===== src/rtl/fc_pkg.sv =====
// Shared constants and state type for the fully-connected layer activation feeder.
package fc_pkg;

    localparam int FC_BEATS = 36;
    localparam int FC_LANES = 3;
    localparam int FC_FRAME = 108;
    localparam int FC_AW    = 2;

    typedef enum logic [1:0] {
        IDLE      = 2'd0,
        FILL      = 2'd1,
        STREAM    = 2'd2,
        WAIT_DONE = 2'd3
    } fc_feed_state_t;

endpackage


===== src/rtl/fc_bank.sv =====
// One activation bank: a small register file with one write port and a combinational read port.
module fc_bank
    import fc_pkg::*;
#(
    parameter int DEPTH = FC_BEATS,
    parameter int W     = FC_AW,
    parameter int AW    = $clog2(DEPTH)
) (
    input  logic          clk_i,
    input  logic          we_i,
    input  logic [AW-1:0] waddr_i,
    input  logic [W-1:0]  wdata_i,
    input  logic [AW-1:0] raddr_i,
    output logic [W-1:0]  rdata_o
);

    // Contents are deliberately not reset: every entry is rewritten before it is read.
    logic [W-1:0] mem_q [DEPTH];

    always_ff @(posedge clk_i) begin
        if (we_i) begin
            mem_q[waddr_i] <= wdata_i;
        end
    end

    assign rdata_o = mem_q[raddr_i];

endmodule


===== src/rtl/fc_feeder.sv =====
// Collects one frame of binarized activations into three banks and streams it to the MAC
// in reverse-index order, then waits for the MAC to finish before taking the next frame.
module fc_feeder
    import fc_pkg::*;
#(
    parameter int BEATS   = FC_BEATS,
    parameter int N_LANE  = FC_LANES,
    parameter int TIMEOUT = 63
) (
    input  logic             clk_i,
    input  logic             rst_i,
    input  logic             feat_valid_i,
    output logic             feat_ready_o,
    input  logic [FC_AW-1:0] feat_data_i,
    output logic [FC_AW-1:0] mac_in1_o,
    output logic [FC_AW-1:0] mac_in2_o,
    output logic [FC_AW-1:0] mac_in3_o,
    output logic             mac_valid_o,
    output logic             mac_start_o,
    input  logic             mac_done_i,
    output logic             busy_o,
    output logic             frame_done_o,
    output logic             err_timeout_o
);

    localparam int FRAME  = BEATS * N_LANE;
    localparam int ADDR_W = $clog2(BEATS);
    localparam int IDX_W  = $clog2(FRAME);
    localparam int WAIT_W = $clog2(TIMEOUT + 1);

    localparam logic [IDX_W-1:0]  LAST_IDX   = IDX_W'(FRAME - 1);
    localparam logic [IDX_W-1:0]  BANK1_BASE = IDX_W'(BEATS);
    localparam logic [IDX_W-1:0]  BANK2_BASE = IDX_W'(2 * BEATS);
    localparam logic [ADDR_W-1:0] LAST_BEAT  = ADDR_W'(BEATS - 1);
    localparam logic [WAIT_W-1:0] WAIT_LAST  = WAIT_W'(TIMEOUT - 1);

    fc_feed_state_t    state_q, state_d;
    logic [IDX_W-1:0]  wr_idx_q, wr_idx_d;
    logic [ADDR_W-1:0] beat_q, beat_d;
    logic [WAIT_W-1:0] wait_q, wait_d;

    logic [FC_AW-1:0]  lane_q [FC_LANES];
    logic [FC_AW-1:0]  lane_d [FC_LANES];
    logic              mac_valid_q, mac_valid_d;
    logic              mac_start_q, mac_start_d;
    logic              busy_q, busy_d;
    logic              frame_done_q, frame_done_d;
    logic              err_timeout_q, err_timeout_d;

    logic              accept;
    logic [FC_LANES-1:0] wr_sel;
    logic [ADDR_W-1:0] wr_addr;
    logic [ADDR_W-1:0] rd_addr;
    logic [FC_AW-1:0]  rd_data [FC_LANES];
    logic              emit;
    logic [ADDR_W-1:0] emit_beat;
    logic              bypass;

    assign feat_ready_o = ~rst_i & ((state_q == IDLE) | (state_q == FILL));
    assign accept       = feat_valid_i & feat_ready_o;

    always_comb begin
        wr_sel  = '0;
        wr_addr = '0;
        if (wr_idx_q < BANK1_BASE) begin
            wr_sel  = 3'b001;
            wr_addr = ADDR_W'(wr_idx_q);
        end else if (wr_idx_q < BANK2_BASE) begin
            wr_sel  = 3'b010;
            wr_addr = ADDR_W'(wr_idx_q - BANK1_BASE);
        end else begin
            wr_sel  = 3'b100;
            wr_addr = ADDR_W'(wr_idx_q - BANK2_BASE);
        end
    end

    // Beat k reads address BEATS-1-k from every bank, matching the MAC's weight order.
    assign rd_addr = LAST_BEAT - emit_beat;

    for (genvar g = 0; g < FC_LANES; g++) begin : g_bank
        fc_bank #(
            .DEPTH (BEATS),
            .W     (FC_AW),
            .AW    (ADDR_W)
        ) u_bank (
            .clk_i   (clk_i),
            .we_i    (accept & wr_sel[g]),
            .waddr_i (wr_addr),
            .wdata_i (feat_data_i),
            .raddr_i (rd_addr),
            .rdata_o (rd_data[g])
        );
    end

    always_comb begin
        state_d       = state_q;
        wr_idx_d      = wr_idx_q;
        beat_d        = beat_q;
        wait_d        = '0;
        emit          = 1'b0;
        emit_beat     = '0;
        bypass        = 1'b0;
        frame_done_d  = 1'b0;
        err_timeout_d = 1'b0;

        unique case (state_q)
            IDLE, FILL: begin
                if (accept) begin
                    if (wr_idx_q == LAST_IDX) begin
                        state_d  = STREAM;
                        wr_idx_d = '0;
                        beat_d   = '0;
                        emit     = 1'b1;
                        bypass   = 1'b1;
                    end else begin
                        state_d  = FILL;
                        wr_idx_d = wr_idx_q + IDX_W'(1);
                    end
                end
            end
            STREAM: begin
                if (beat_q == LAST_BEAT) begin
                    state_d = WAIT_DONE;
                    beat_d  = '0;
                end else begin
                    beat_d    = beat_q + ADDR_W'(1);
                    emit      = 1'b1;
                    emit_beat = beat_q + ADDR_W'(1);
                end
            end
            WAIT_DONE: begin
                if (mac_done_i) begin
                    state_d      = IDLE;
                    frame_done_d = 1'b1;
                end else if (wait_q == WAIT_LAST) begin
                    state_d       = IDLE;
                    err_timeout_d = 1'b1;
                end else begin
                    wait_d = wait_q + WAIT_W'(1);
                end
            end
            default: begin
                state_d = IDLE;
            end
        endcase
    end

    // Beat 0 is loaded on the same edge that writes the final word, whose bank location is
    // exactly the one beat 0 reads on lane 3, so that lane takes the incoming word directly.
    always_comb begin
        mac_valid_d = emit;
        mac_start_d = emit & (emit_beat == '0);
        for (int l = 0; l < FC_LANES; l++) begin
            lane_d[l] = emit ? rd_data[l] : '0;
        end
        if (bypass) begin
            lane_d[FC_LANES-1] = feat_data_i;
        end
        busy_d = (state_d != IDLE);
    end

    always_ff @(posedge clk_i) begin
        if (rst_i) begin
            state_q       <= IDLE;
            wr_idx_q      <= '0;
            beat_q        <= '0;
            wait_q        <= '0;
            lane_q        <= '{default: '0};
            mac_valid_q   <= 1'b0;
            mac_start_q   <= 1'b0;
            busy_q        <= 1'b0;
            frame_done_q  <= 1'b0;
            err_timeout_q <= 1'b0;
        end else begin
            state_q       <= state_d;
            wr_idx_q      <= wr_idx_d;
            beat_q        <= beat_d;
            wait_q        <= wait_d;
            lane_q        <= lane_d;
            mac_valid_q   <= mac_valid_d;
            mac_start_q   <= mac_start_d;
            busy_q        <= busy_d;
            frame_done_q  <= frame_done_d;
            err_timeout_q <= err_timeout_d;
        end
    end

    assign mac_in1_o     = lane_q[0];
    assign mac_in2_o     = lane_q[1];
    assign mac_in3_o     = lane_q[2];
    assign mac_valid_o   = mac_valid_q;
    assign mac_start_o   = mac_start_q;
    assign busy_o        = busy_q;
    assign frame_done_o  = frame_done_q;
    assign err_timeout_o = err_timeout_q;

endmodule


===== config.mk =====
export PLATFORM = asap7
export DESIGN_NAME = fc_feeder
export DESIGN_NICKNAME = d
export VERILOG_FILES = /design/src/rtl/fc_pkg.sv /design/src/rtl/fc_bank.sv /design/src/rtl/fc_feeder.sv
export SDC_FILE = /design/constraint.sdc
export NUM_CORES = 1
export LEC_CHECK = 0
export BUFFER_PORTS_ARGS = -buffer_cell BUFx2_ASAP7_75t_R
export CAP_MARGIN = 20
export CORE_MARGIN = 2
export CORE_UTILIZATION = 40
export CORNER = TC
export DETAILED_ROUTE_END_ITERATION = 8
export SLEW_MARGIN = 20
export SYNTH_ARGS = -nofsm -noshare
export SYNTH_HDL_FRONTEND = slang
export SYNTH_SLANG_ARGS = --single-unit

===== constraint.sdc =====
# times in ps, capacitances in fF
create_clock -name clk_i -period 470 [get_ports clk_i]
set_clock_uncertainty 20 [all_clocks]
set_input_delay 47 -clock clk_i [delete_from_list [all_inputs] [get_ports clk_i]]
set_output_delay 47 -clock clk_i [all_outputs]
set_load 3 [all_outputs]

==> results of run 1 <==
==> cell type report <==
| class | instances | share of cell area, % |
|---|---|---|
| Clock buffer | 50 | 4.108 |
| Clock inverter | 3 | 0.1163 |
| Inverter | 66 | 1.535 |
| Multi-Input combinational cell | 948 | 50.59 |
| Sequential cell | 248 | 38.44 |
| Tap cell | 154 | 2.387 |
| Timing Repair Buffer | 61 | 2.821 |
==> power by group <==
| part | total, W | switching, W | internal, W |
|---|---|---|---|
| sequential | 0.000657 | 0.0000119 | 0.000645 |
| combinational | 0.0000644 | 0.0000335 | 0.0000307 |
| clock | 0.000541 | 0.000231 | 0.000310 |
| total | 0.00126 | 0.000277 | 0.000985 |
==> through the flow <==
stage / setup WS [ps] / instance area, sq um / hold slack [ps] / instances / utilization (%)
floorplan: 95.07 / 178.7 / 29.67 / 1369 / -
global placement: 41.85 / 179.1 / 31.17 / 1462 / 40.90
detailed placement: 37.40 / 179.1 / 31.67 / 1462 / 40.90
CTS: 32.09 / 188.1 / 10.49 / 1530 / 42.97
global route: 15.25 / 188.1 / 6.125 / 1530 / 42.97
finish: 28.12 / 188.1 / 9.215 / 1530 / 42.97
==> worst register-to-register path, stage by stage (launching register included) <==
cell      delay [ps]
DFFHQNx1          69
INVx1             22
BUFx3             37
NAND2x1           39
OR4x1             81
OA211x2           66
OR3x1             33
AO33x2            41
AOI211x1          15
==> placed cells by master (no fill, tap or decap), types with 28 or more instances in the layout <==
cell type / Yosys / final
AND2x2: 35 / 35
AND3x1: 85 / 85
AO21x1: 158 / 158
BUFx2: 98 / 37
BUFx8: 0 / 28
DFFHQNx1: 248 / 248
INVx1: 66 / 66
NAND2x1: 130 / 130
NOR2x1: 106 / 106
OA21x2: 124 / 124
OA22x2: 66 / 66
OR3x1: 68 / 68
==> per-layer routing <==
| metal | vias to the layer above | GRT usage [%] | share of wire, % |
|---|---|---|---|
| M7 | - | 0 | 0 |
| M6 | 0 | 0 | 0 |
| M5 | 0 | 1.468 | 2.0 |
| M4 | 79 | 1.410 | 7.4 |
| M3 | 618 | 15.41 | 48 |
| M2 | 7136 | 19.07 | 42 |
| M1 | 4835 | - | - |
==> timing repair <==
| action | 4_1_cts | 5_1_grt |
|---|---|---|
| hold buffers | 15 | 0 |
| setup endpoints to repair | 0 | 0 |
| endpoints found under the hold margin | 56 | 0 |
==> sequential cells by signal, summed over array words and instances, names as in the netlist <==
register	flops
frame_done_o	1
mac_start_o	1
mac_in3_o	2
mac_valid_o	1
g_bank.u_bank.mem_q	216
mac_in1_o	2
wr_idx_q	7
busy_o	1
err_timeout_o	1
beat_q	6
mac_in2_o	2
wait_q	6
state_q	2
==> logic make-up after synthesis <==
logic type / Yosys count
compound gates: 441
xor+xnor: 7
buf+inv: 173
flops: 248
simple gates: 500
==> worst paths after layout <==
check | slack (ps) | depth (start not counted) | end | start
max | 28 | 8 | mac_in1_o[0]$_SDFF_PP0_ | state_q[1]$_SDFF_PP0_
max reg2reg | 28 | 8 | mac_in1_o[0]$_SDFF_PP0_ | state_q[1]$_SDFF_PP0_
min reg2reg | 32 | 1 | g_bank[2].u_bank.mem_q[34][0]$_DFFE_PP_ | g_bank[2].u_bank.mem_q[34][0]$_DFFE_PP_
min | 9 | 3 | g_bank[1].u_bank.mem_q[5][1]$_DFFE_PP_ | feat_data_i[1]
==> results.cfg, run 1 <==
[sta]
rsz0062_at_grt = no
max_freq_mhz = 2263
post-route-period-util_pct = 94.02
setup_viol = 0
drv_slew = 0
slew_headroom_pct = 47.37
finalSetupTns_ps = 0
fin_crit_ps = 441.9
hold_viol = 0
worstMarginPinSlew_ps = 168.4

[synth]
synth-simple-area-share_pct = 25.19
yosys.cell_count.top_type = DFFHQNx1
netlist_instances = 1369
ys_ff_latch = 248
ys_seq_area_share_pct = 40.48
synth_xor_area_share_pct = 0.6284
synth_common_cells = DFFHQNx1 (248), AO21x1 (158), NAND2x1 (130)
syn-mean-instance-area_sq_um = 0.1305
synth_compound_area_share_pct = 27.45
synth_area_sq_um = 178.7
yosysTopAreaCell = DFFHQNx1
yosysWarnings = 1
syn-num-nets = 1375
yosys.area_share.adder_pct = 0
netlist.area_leader.share_pct = 40.48
async_flop_share_pct = 0
synthDistinctLibCells = 36
synth_comb_area_leader = compound AO/OA/AOI/OAI gates
ys_top_cells_by_area = DFFHQNx1 (40%), AO21x1 (7.7%), OA21x2 (7.1%), NAND2x1 (6.4%), OA22x2 (5.4%)
ys.flop_type = DFFHQNx1

[status]
status = completed

[power]
power_density_mw_per_mm2 = 6710
worst_ir_drop_vdd_mv = 3.091
p_leak_nw = 186.7
finalPower_w = 0.001262

[drt]
vias_per_cell = 8.280
routed_wl_mm = 4.251
m2Wirelength_mm = 1.792
wl_m3_mm = 2.056
dr_wl_m4_microns = 316
via_count = 12670
drt-initial-drc-count = 289
ant_nets = 0
drt-pass1-iter-count = 4
drt-wirelength-per-cell_microns = 2.778
drc = 0

[finish]
register_area_sq_um = 72.32
diodes = 0
nFillCells = 2126
nNetsFinal = 1361
syn2layout_area_growth_pct = 5.297
multi_input_area_sq_um = 95.18
drive_above_1_share_pct = 29.29

[grt]
gr-usage-all-layers_pct = 7.712
grt_pass1_vias = 11090
grt_max_degree = 56
grt_pass1_wl_mm = 6.339
grt_overflow = 0

[critical_path]
worst_ep_required_time_ps = 534
slowest_stage = OR4x1
end_kind = flip-flop
start_kind = flip-flop
critPathTopFamily = simple AND/OR/NAND/NOR gates
cpPeakStageDelay_ps = 80
critical_path_class = flip-flop to flip-flop
path_buf_inv = 2
critPathMaxFanout = 18
worstPathCellList = INVx1, BUFx3, NAND2x1, OR4x1, OA211x2, OR3x1, AO33x2, AOI211x1
worstPathArrival_ps = 506

[place]
place_hpwl_mm = 2.862
port_buffers = 17
gp_routability_congestion = 0.6209

[clock_network]
numCtsBuffers = 30
cts.repair.resized = 0
insertion_delay_ps = 106
clockBufferDepth = 3
clk_pin_slew_worst_paths_ps = 17
cts_sinks = 248
htreeDepth = 1
cts_setup_buffers = 0
cts_tree = built
root_buffer = BUFx4

[floorplan]
num_io_pins = 18
num_rows = 77
core-area_sq_um = 437.8
die_area_sq_um = 631.7
die_h_microns = 25.13
die_w_microns = 25.13
start_util_pct = 40.81

[min_path]
hold_path.class = input pin to flip-flop

[run]
maxCapViolCount = 0
(Power assumes the default switching activity.)
==> run 2, diff against run 1 <==
Settings changed: RECOVER_POWER from default to 100.
==> run 2 against run 1 <==
- via count is essentially flat
- count of clock-buffer cells in the layout unchanged
- sequential power barely moved
- register-to-register slack is essentially flat
- combinational power decreased by 0.8%
- first-iteration DRC count is 8.7% lower
- largest cell class unchanged
- largest power group unchanged
==> results.cfg, run 2 (same netlist as run 1, synthesis figures left out) <==
[sta]
max_freq_mhz = 2257
whs_ps = 8.287
hold_viol = 0
finalSetupTns_ps = 0
fin_ws_ps = 26.92
post-route-period-util_pct = 94.27
fin_crit_ps = 443.1
setup_viol = 0
rsz0062_at_grt = no
worstMarginPinSlew_ps = 166.8
slew_headroom_pct = 47.88
drv_slew = 0

[clock_network]
root_buffer = BUFx4
cts_tree = built
cts.repair.resized = 0
htreeDepth = 1
insertion_delay_ps = 107
cts_sinks = 248
clk_pin_slew_worst_paths_ps = 17
numCtsBuffers = 30
clockBufferDepth = 3

[place]
place_hpwl_mm = 2.862
dpl_worst_slack_ps = 37.40
place_area_sq_um = 179.1
gp_routability_congestion = 0.6209
port_buffers = 17

[floorplan]
die_area_sq_um = 631.7
die_w_microns = 25.13
num_io_pins = 18
num_rows = 77
start_util_pct = 40.81
core-area_sq_um = 437.8
die_h_microns = 25.13

[finish]
drive_above_1_share_pct = 29.29
largest_register_ff_count = 216
syn2layout_area_growth_pct = 5.166
nNetsFinal = 1361
multi_input_area_sq_um = 95.18
final_common_cell = DFFHQNx1
diodes = 0
reg_top3 = g_bank.u_bank.mem_q x216, wr_idx_q x7
top_register = g_bank.u_bank.mem_q
register_area_sq_um = 72.32
final_cell_mix = DFFHQNx1 (248), AO21x1 (158), NAND2x1 (130), OA21x2 (124), NOR2x1 (106)
nFillCells = 2131
postLayoutCellArea_sq_um = 187.9

[power]
p_leak_nw = 185.9
power_density_mw_per_mm2 = 6711
worst_ir_drop_vdd_mv = 3.090

[grt]
busiest_layer = M2
grt_pass1_wl_mm = 6.339
grt_pass1_vias = 11090
m4_usage_pct = 1.410
grt_overflow = 0
grt_use_m3_pct = 15.41
grt_util_m2_pct = 19.07
grt_max_degree = 56
gr-usage-all-layers_pct = 7.712

[drt]
vias_per_cell = 8.277
routed_wl_mm = 4.245
via_count = 12660
drc = 0
drt-wirelength-per-cell_microns = 2.775
ant_nets = 0
drt-pass1-iter-count = 4
drt-initial-drc-count = 264

[critical_path]
critPathMaxFanout = 18
end_kind = flip-flop
worstPathArrival_ps = 507
critical_path_class = flip-flop to flip-flop
worst_ep_required_time_ps = 534
start_kind = flip-flop

[status]
status = completed

[min_path]
hold_path.class = input pin to flip-flop

[run]
maxCapViolCount = 0
run 2: worst paths after layout:
kind	start	slack, ps	cells past startpoint	endpoint
worst max-delay path	state_q[1]$_SDFF_PP0_	27	8	mac_in1_o[0]$_SDFF_PP0_
worst min-delay path	feat_data_i[1]	8	3	g_bank[1].u_bank.mem_q[7][1]$_DFFE_PP_
worst max register to register	state_q[1]$_SDFF_PP0_	27	8	mac_in1_o[0]$_SDFF_PP0_
worst min register to register	g_bank[2].u_bank.mem_q[34][0]$_DFFE_PP_	32	1	g_bank[2].u_bank.mem_q[34][0]$_DFFE_PP_
run 2: power by group:
group          switching [W]  internal [W]
combinational      0.0000333     0.0000304
clock               0.000230      0.000310
sequential         0.0000119      0.000645
run 2: cell type report:
| class | instances | share of cell area, % |
|---|---|---|
| clock inverter | 3 | 0.1164 |
| tap | 154 | 2.390 |
| clock buffer | 50 | 4.113 |
| sequential | 248 | 38.49 |
| timing repair buffer | 61 | 2.700 |
| multi-input combinational | 948 | 50.66 |
| inverter | 66 | 1.536 |
run 2: timing repair:
action	4_1_cts	5_1_grt
endpoints found under the setup margin	0	0
setup buffers	0	0
hold buffers	15	0
hold endpoints to repair	56	0
run 2: worst max-delay path, cell delays in order, from the launching register on:
cell	delay [ps]
DFFHQNx1	69
INVx1	22
BUFx3	37
NAND2x1	38
OR4x1	80
OA211x2	64
OR3x1	34
AO33x2	41
AOI211x1	14
run 2: metal layers:
layer  up-vias  wire length, microns
M7           -                     0
M6           0                     0
M5           2                    90
M4          81                   336
M3         644                  2044
M2        7102                  1773
M1        4835                     -
run 2: stage by stage:
stage	total power [W]	util, %	std cells
after global routing	0.001291	42.91	1530
after CTS	0.001266	42.97	1530
after global placement	0.0007387	40.90	1462
after floorplan	0.0007299	-	1369
final	0.001261	42.91	1530
after detailed placement	0.0007389	40.90	1462
==> run 3, diff against run 2 <==
Settings changed: SYNTH_HIERARCHICAL from default to 1, SYNTH_MINIMUM_KEEP_SIZE from default to 0, TNS_END_PERCENT from default to 20.
==> run 3 against run 2 <==
- the flow now finishes with violations (hold timing)
- synthesized cell count up 12%
- via count rose by 1.4%
- sequential share of layout area shrank 0.92 points
- clock power shrank 11%
- critical endpoint is now mac_in3_o[1]$_SDFF_PP0_
- largest cell class unchanged
- largest power group unchanged
==> results.cfg, run 3 <==
[synth]
yosysTopAreaCell = DFFHQNx1
synth_common_cells = DFFHQNx1 (248), NAND2x1 (229), AO21x1 (191)
yosys.cell_count.top_type = DFFHQNx1
synth_area_sq_um = 185.2
ys_seq_area_share_pct = 39.04
yosysWarnings = 35
netlist_instances = 1532
syn-num-nets = 1538
ys_ff_latch = 248
async_flop_share_pct = 0
netlist.area_leader.share_pct = 39.04
synthDistinctLibCells = 38
ys.flop_type = DFFHQNx1
syn-mean-instance-area_sq_um = 0.1209
ys_top_cells_by_area = DFFHQNx1 (39%), NAND2x1 (11%), AO21x1 (9.0%), OA211x2 (7.3%), AND3x1 (5.7%)

[run]
maxCapViolCount = 0

[finish]
nFillCells = 2323
final_common_cell = DFFHQNx1
final_cell_mix = DFFHQNx1 (247), NAND2x1 (229), AO21x1 (191), INVx1 (162), AND3x1 (120)
reg_top3 = g_bank.u_bank/mem_q x216, wr_idx_q x7
post-route-util_pct = 42.10
largest_register_ff_count = 216
syn2layout_area_growth_pct = 3.927
diodes = 0
nNetsFinal = 1518
top_register = g_bank.u_bank/mem_q
drive_above_1_share_pct = 24.65

[critical_path]
worstPathArrival_ps = 518
critical_path_class = flip-flop to flip-flop
worst_ep_required_time_ps = 528
start_kind = flip-flop
regToRegSetupSlack_ps = 11
critPathMaxFanout = 53
r2r_end = mac_in3_o[1]$_SDFF_PP0_
end_kind = flip-flop
critical_path.startpoint = beat_q[0]$_SDFFE_PP0P_
r2r_cells = 11
r2r_start = beat_q[0]$_SDFFE_PP0P_

[power]
internal_power_w = 0.0009089
p_comb_share_pct = 3.0
worst_ir_drop_vdd_mv = 4.150
switchingPower_w = 0.0002492
sw_frac_of_total_pct = 21.51
clockPowerShare_pct = 41.7
p_leak_nw = 200.8
pwr-share-seq_pct = 55.3
power_density_mw_per_mm2 = 6017

[floorplan]
die_h_microns = 25.52
core-area_sq_um = 457.3
die_area_sq_um = 651.2
num_io_pins = 18
start_util_pct = 40.51
num_rows = 79
die_w_microns = 25.52

[place]
place_hpwl_mm = 2.525
gp_routability_congestion = 0.5699
port_buffers = 17

[min_path]
worstHoldStart = feat_data_i[0]
min_delay_worst_endpoint = g_bank[2].u_bank/mem_q[22][0]$_DFFE_PP_
hold_path.class = input pin to flip-flop
min_path_cells = 2

[clock_network]
clockBufferDepth = 3
htreeDepth = 1
cts_sinks = 248
root_buffer = BUFx8
cts_tree = built
clk_pin_slew_worst_paths_ps = 21
insertion_delay_ps = 86
cts_setup_buffers = 0
numCtsBuffers = 16

[drt]
drt-pass1-iter-count = 4
m2Wirelength_mm = 1.615
dr_wl_m4_microns = 233
wl_m3_mm = 1.840
vias_per_cell = 7.648
ant_nets = 0
drt-initial-drc-count = 271
drt-wirelength-per-cell_microns = 2.234
routed_wl_mm = 3.751
via_count = 12840
drc = 0

[grt]
grt_max_degree = 75
grt_pass1_wl_mm = 5.814
grt_overflow = 0
gr-usage-all-layers_pct = 6.720
grt_pass1_vias = 11450

[sta]
fin_crit_ps = 459.4
finalSetupTns_ps = 0
worstMarginPinSlew_ps = 146.1
post-route-period-util_pct = 97.75
max_freq_mhz = 2177
setup_viol = 0
whs_ps = -2.489
slew_headroom_pct = 54.36
rsz0062_at_grt = no
hold_viol = 1
drv_slew = 0

[status]
violations = hold timing
status = finished with violations
run 3: routing by layer:
| metal | vias to the layer above | part of all wire (%) | GRT usage [%] |
|---|---|---|---|
| M6 | 0 | 0 | 0 |
| M5 | 0 | 1.6 | 0.9645 |
| M2 | 7167 | 43 | 16.43 |
| M4 | 53 | 6.2 | 1.187 |
| M1 | 5117 | - | - |
| M3 | 504 | 49 | 13.89 |
| M7 | - | 0 | 0 |
run 3: worst max-delay path by stage:
| stage | depth (start not counted) | slack, ps | end |
|---|---|---|---|
| after global routing | 11 | 6 | mac_in3_o[1]$_SDFF_PP0_ |
| after global placement | 12 | 21 | mac_in3_o[0]$_SDFF_PP0_ |
| after detailed placement | 12 | 17 | mac_in3_o[1]$_SDFF_PP0_ |
| after CTS | 12 | 12 | mac_in3_o[1]$_SDFF_PP0_ |
| final | 11 | 11 | mac_in3_o[1]$_SDFF_PP0_ |
| after floorplan | 13 | 26 | mac_in1_o[1]$_SDFF_PP0_ |
run 3: power by group through the flow:
stage	combinational [W]	clock (W)	sequential, W
floorplan	0.0000302	0	0.000660
global placement	0.0000344	0	0.000661
detailed placement	0.0000345	0	0.000661
CTS	0.0000354	0.000490	0.000641
global route	0.0000371	0.000508	0.000639
finish	0.0000351	0.000483	0.000640
run 3: logic make-up (layout without fill, tap and decap cells):
group | Yosys count | in the layout | synth area share (%)
AOI/OAI and AO/OA | 406 | 406 | 22.22
and+or+nand+nor | 615 | 615 | 29.86
xor gates and xnor gates | 7 | 7 | 0.6139
buffers and inverters | 256 | 245 | 8.264
DFF | 248 | 248 | 39.04
run 3: metrics by stage:
stage	setup WS [ps]	power, W	std cells	instance area [sq um]
2_1_floorplan	26.04	0.0006903	1532	185.2
3_3_place_gp	20.54	0.0006952	1645	186.2
3_5_place_dp	16.88	0.0006953	1645	186.2
4_1_cts	11.90	0.001167	1679	192.9
5_1_grt	6.486	0.001185	1679	192.5
6_report	10.56	0.001158	1679	192.5
run 3: final cells by class:
cell class                 instances  area, sq um  area share, %
clock buffer                      24        5.876          3.052
multi-input combinational       1028        97.42          50.61
sequential                       248        72.33          37.57
tap                              158        4.607          2.393
clock inverter                     3       0.2187         0.1136
inverter                         169        7.567          3.931
timing repair buffer              49        4.491          2.333
run 3: critical path, cell delays in order (launching register included):
cell and delay, ps:
DFFHQNx2 74, XOR2x2 40, AND3x1 33, INVx3 29, BUFx24 43, OA211x2 43
OR3x1 29, AND3x1 17, OR5x1 50, AND3x2 22, AND3x1 14, OA21x2 23
run 3: what timing repair did:
item / CTS / global route
resized for setup: 0 / 2
endpoints found under the setup margin: 0 / 2
hold buffers: 7 / 0
endpoints found under the hold margin: 12 / 0
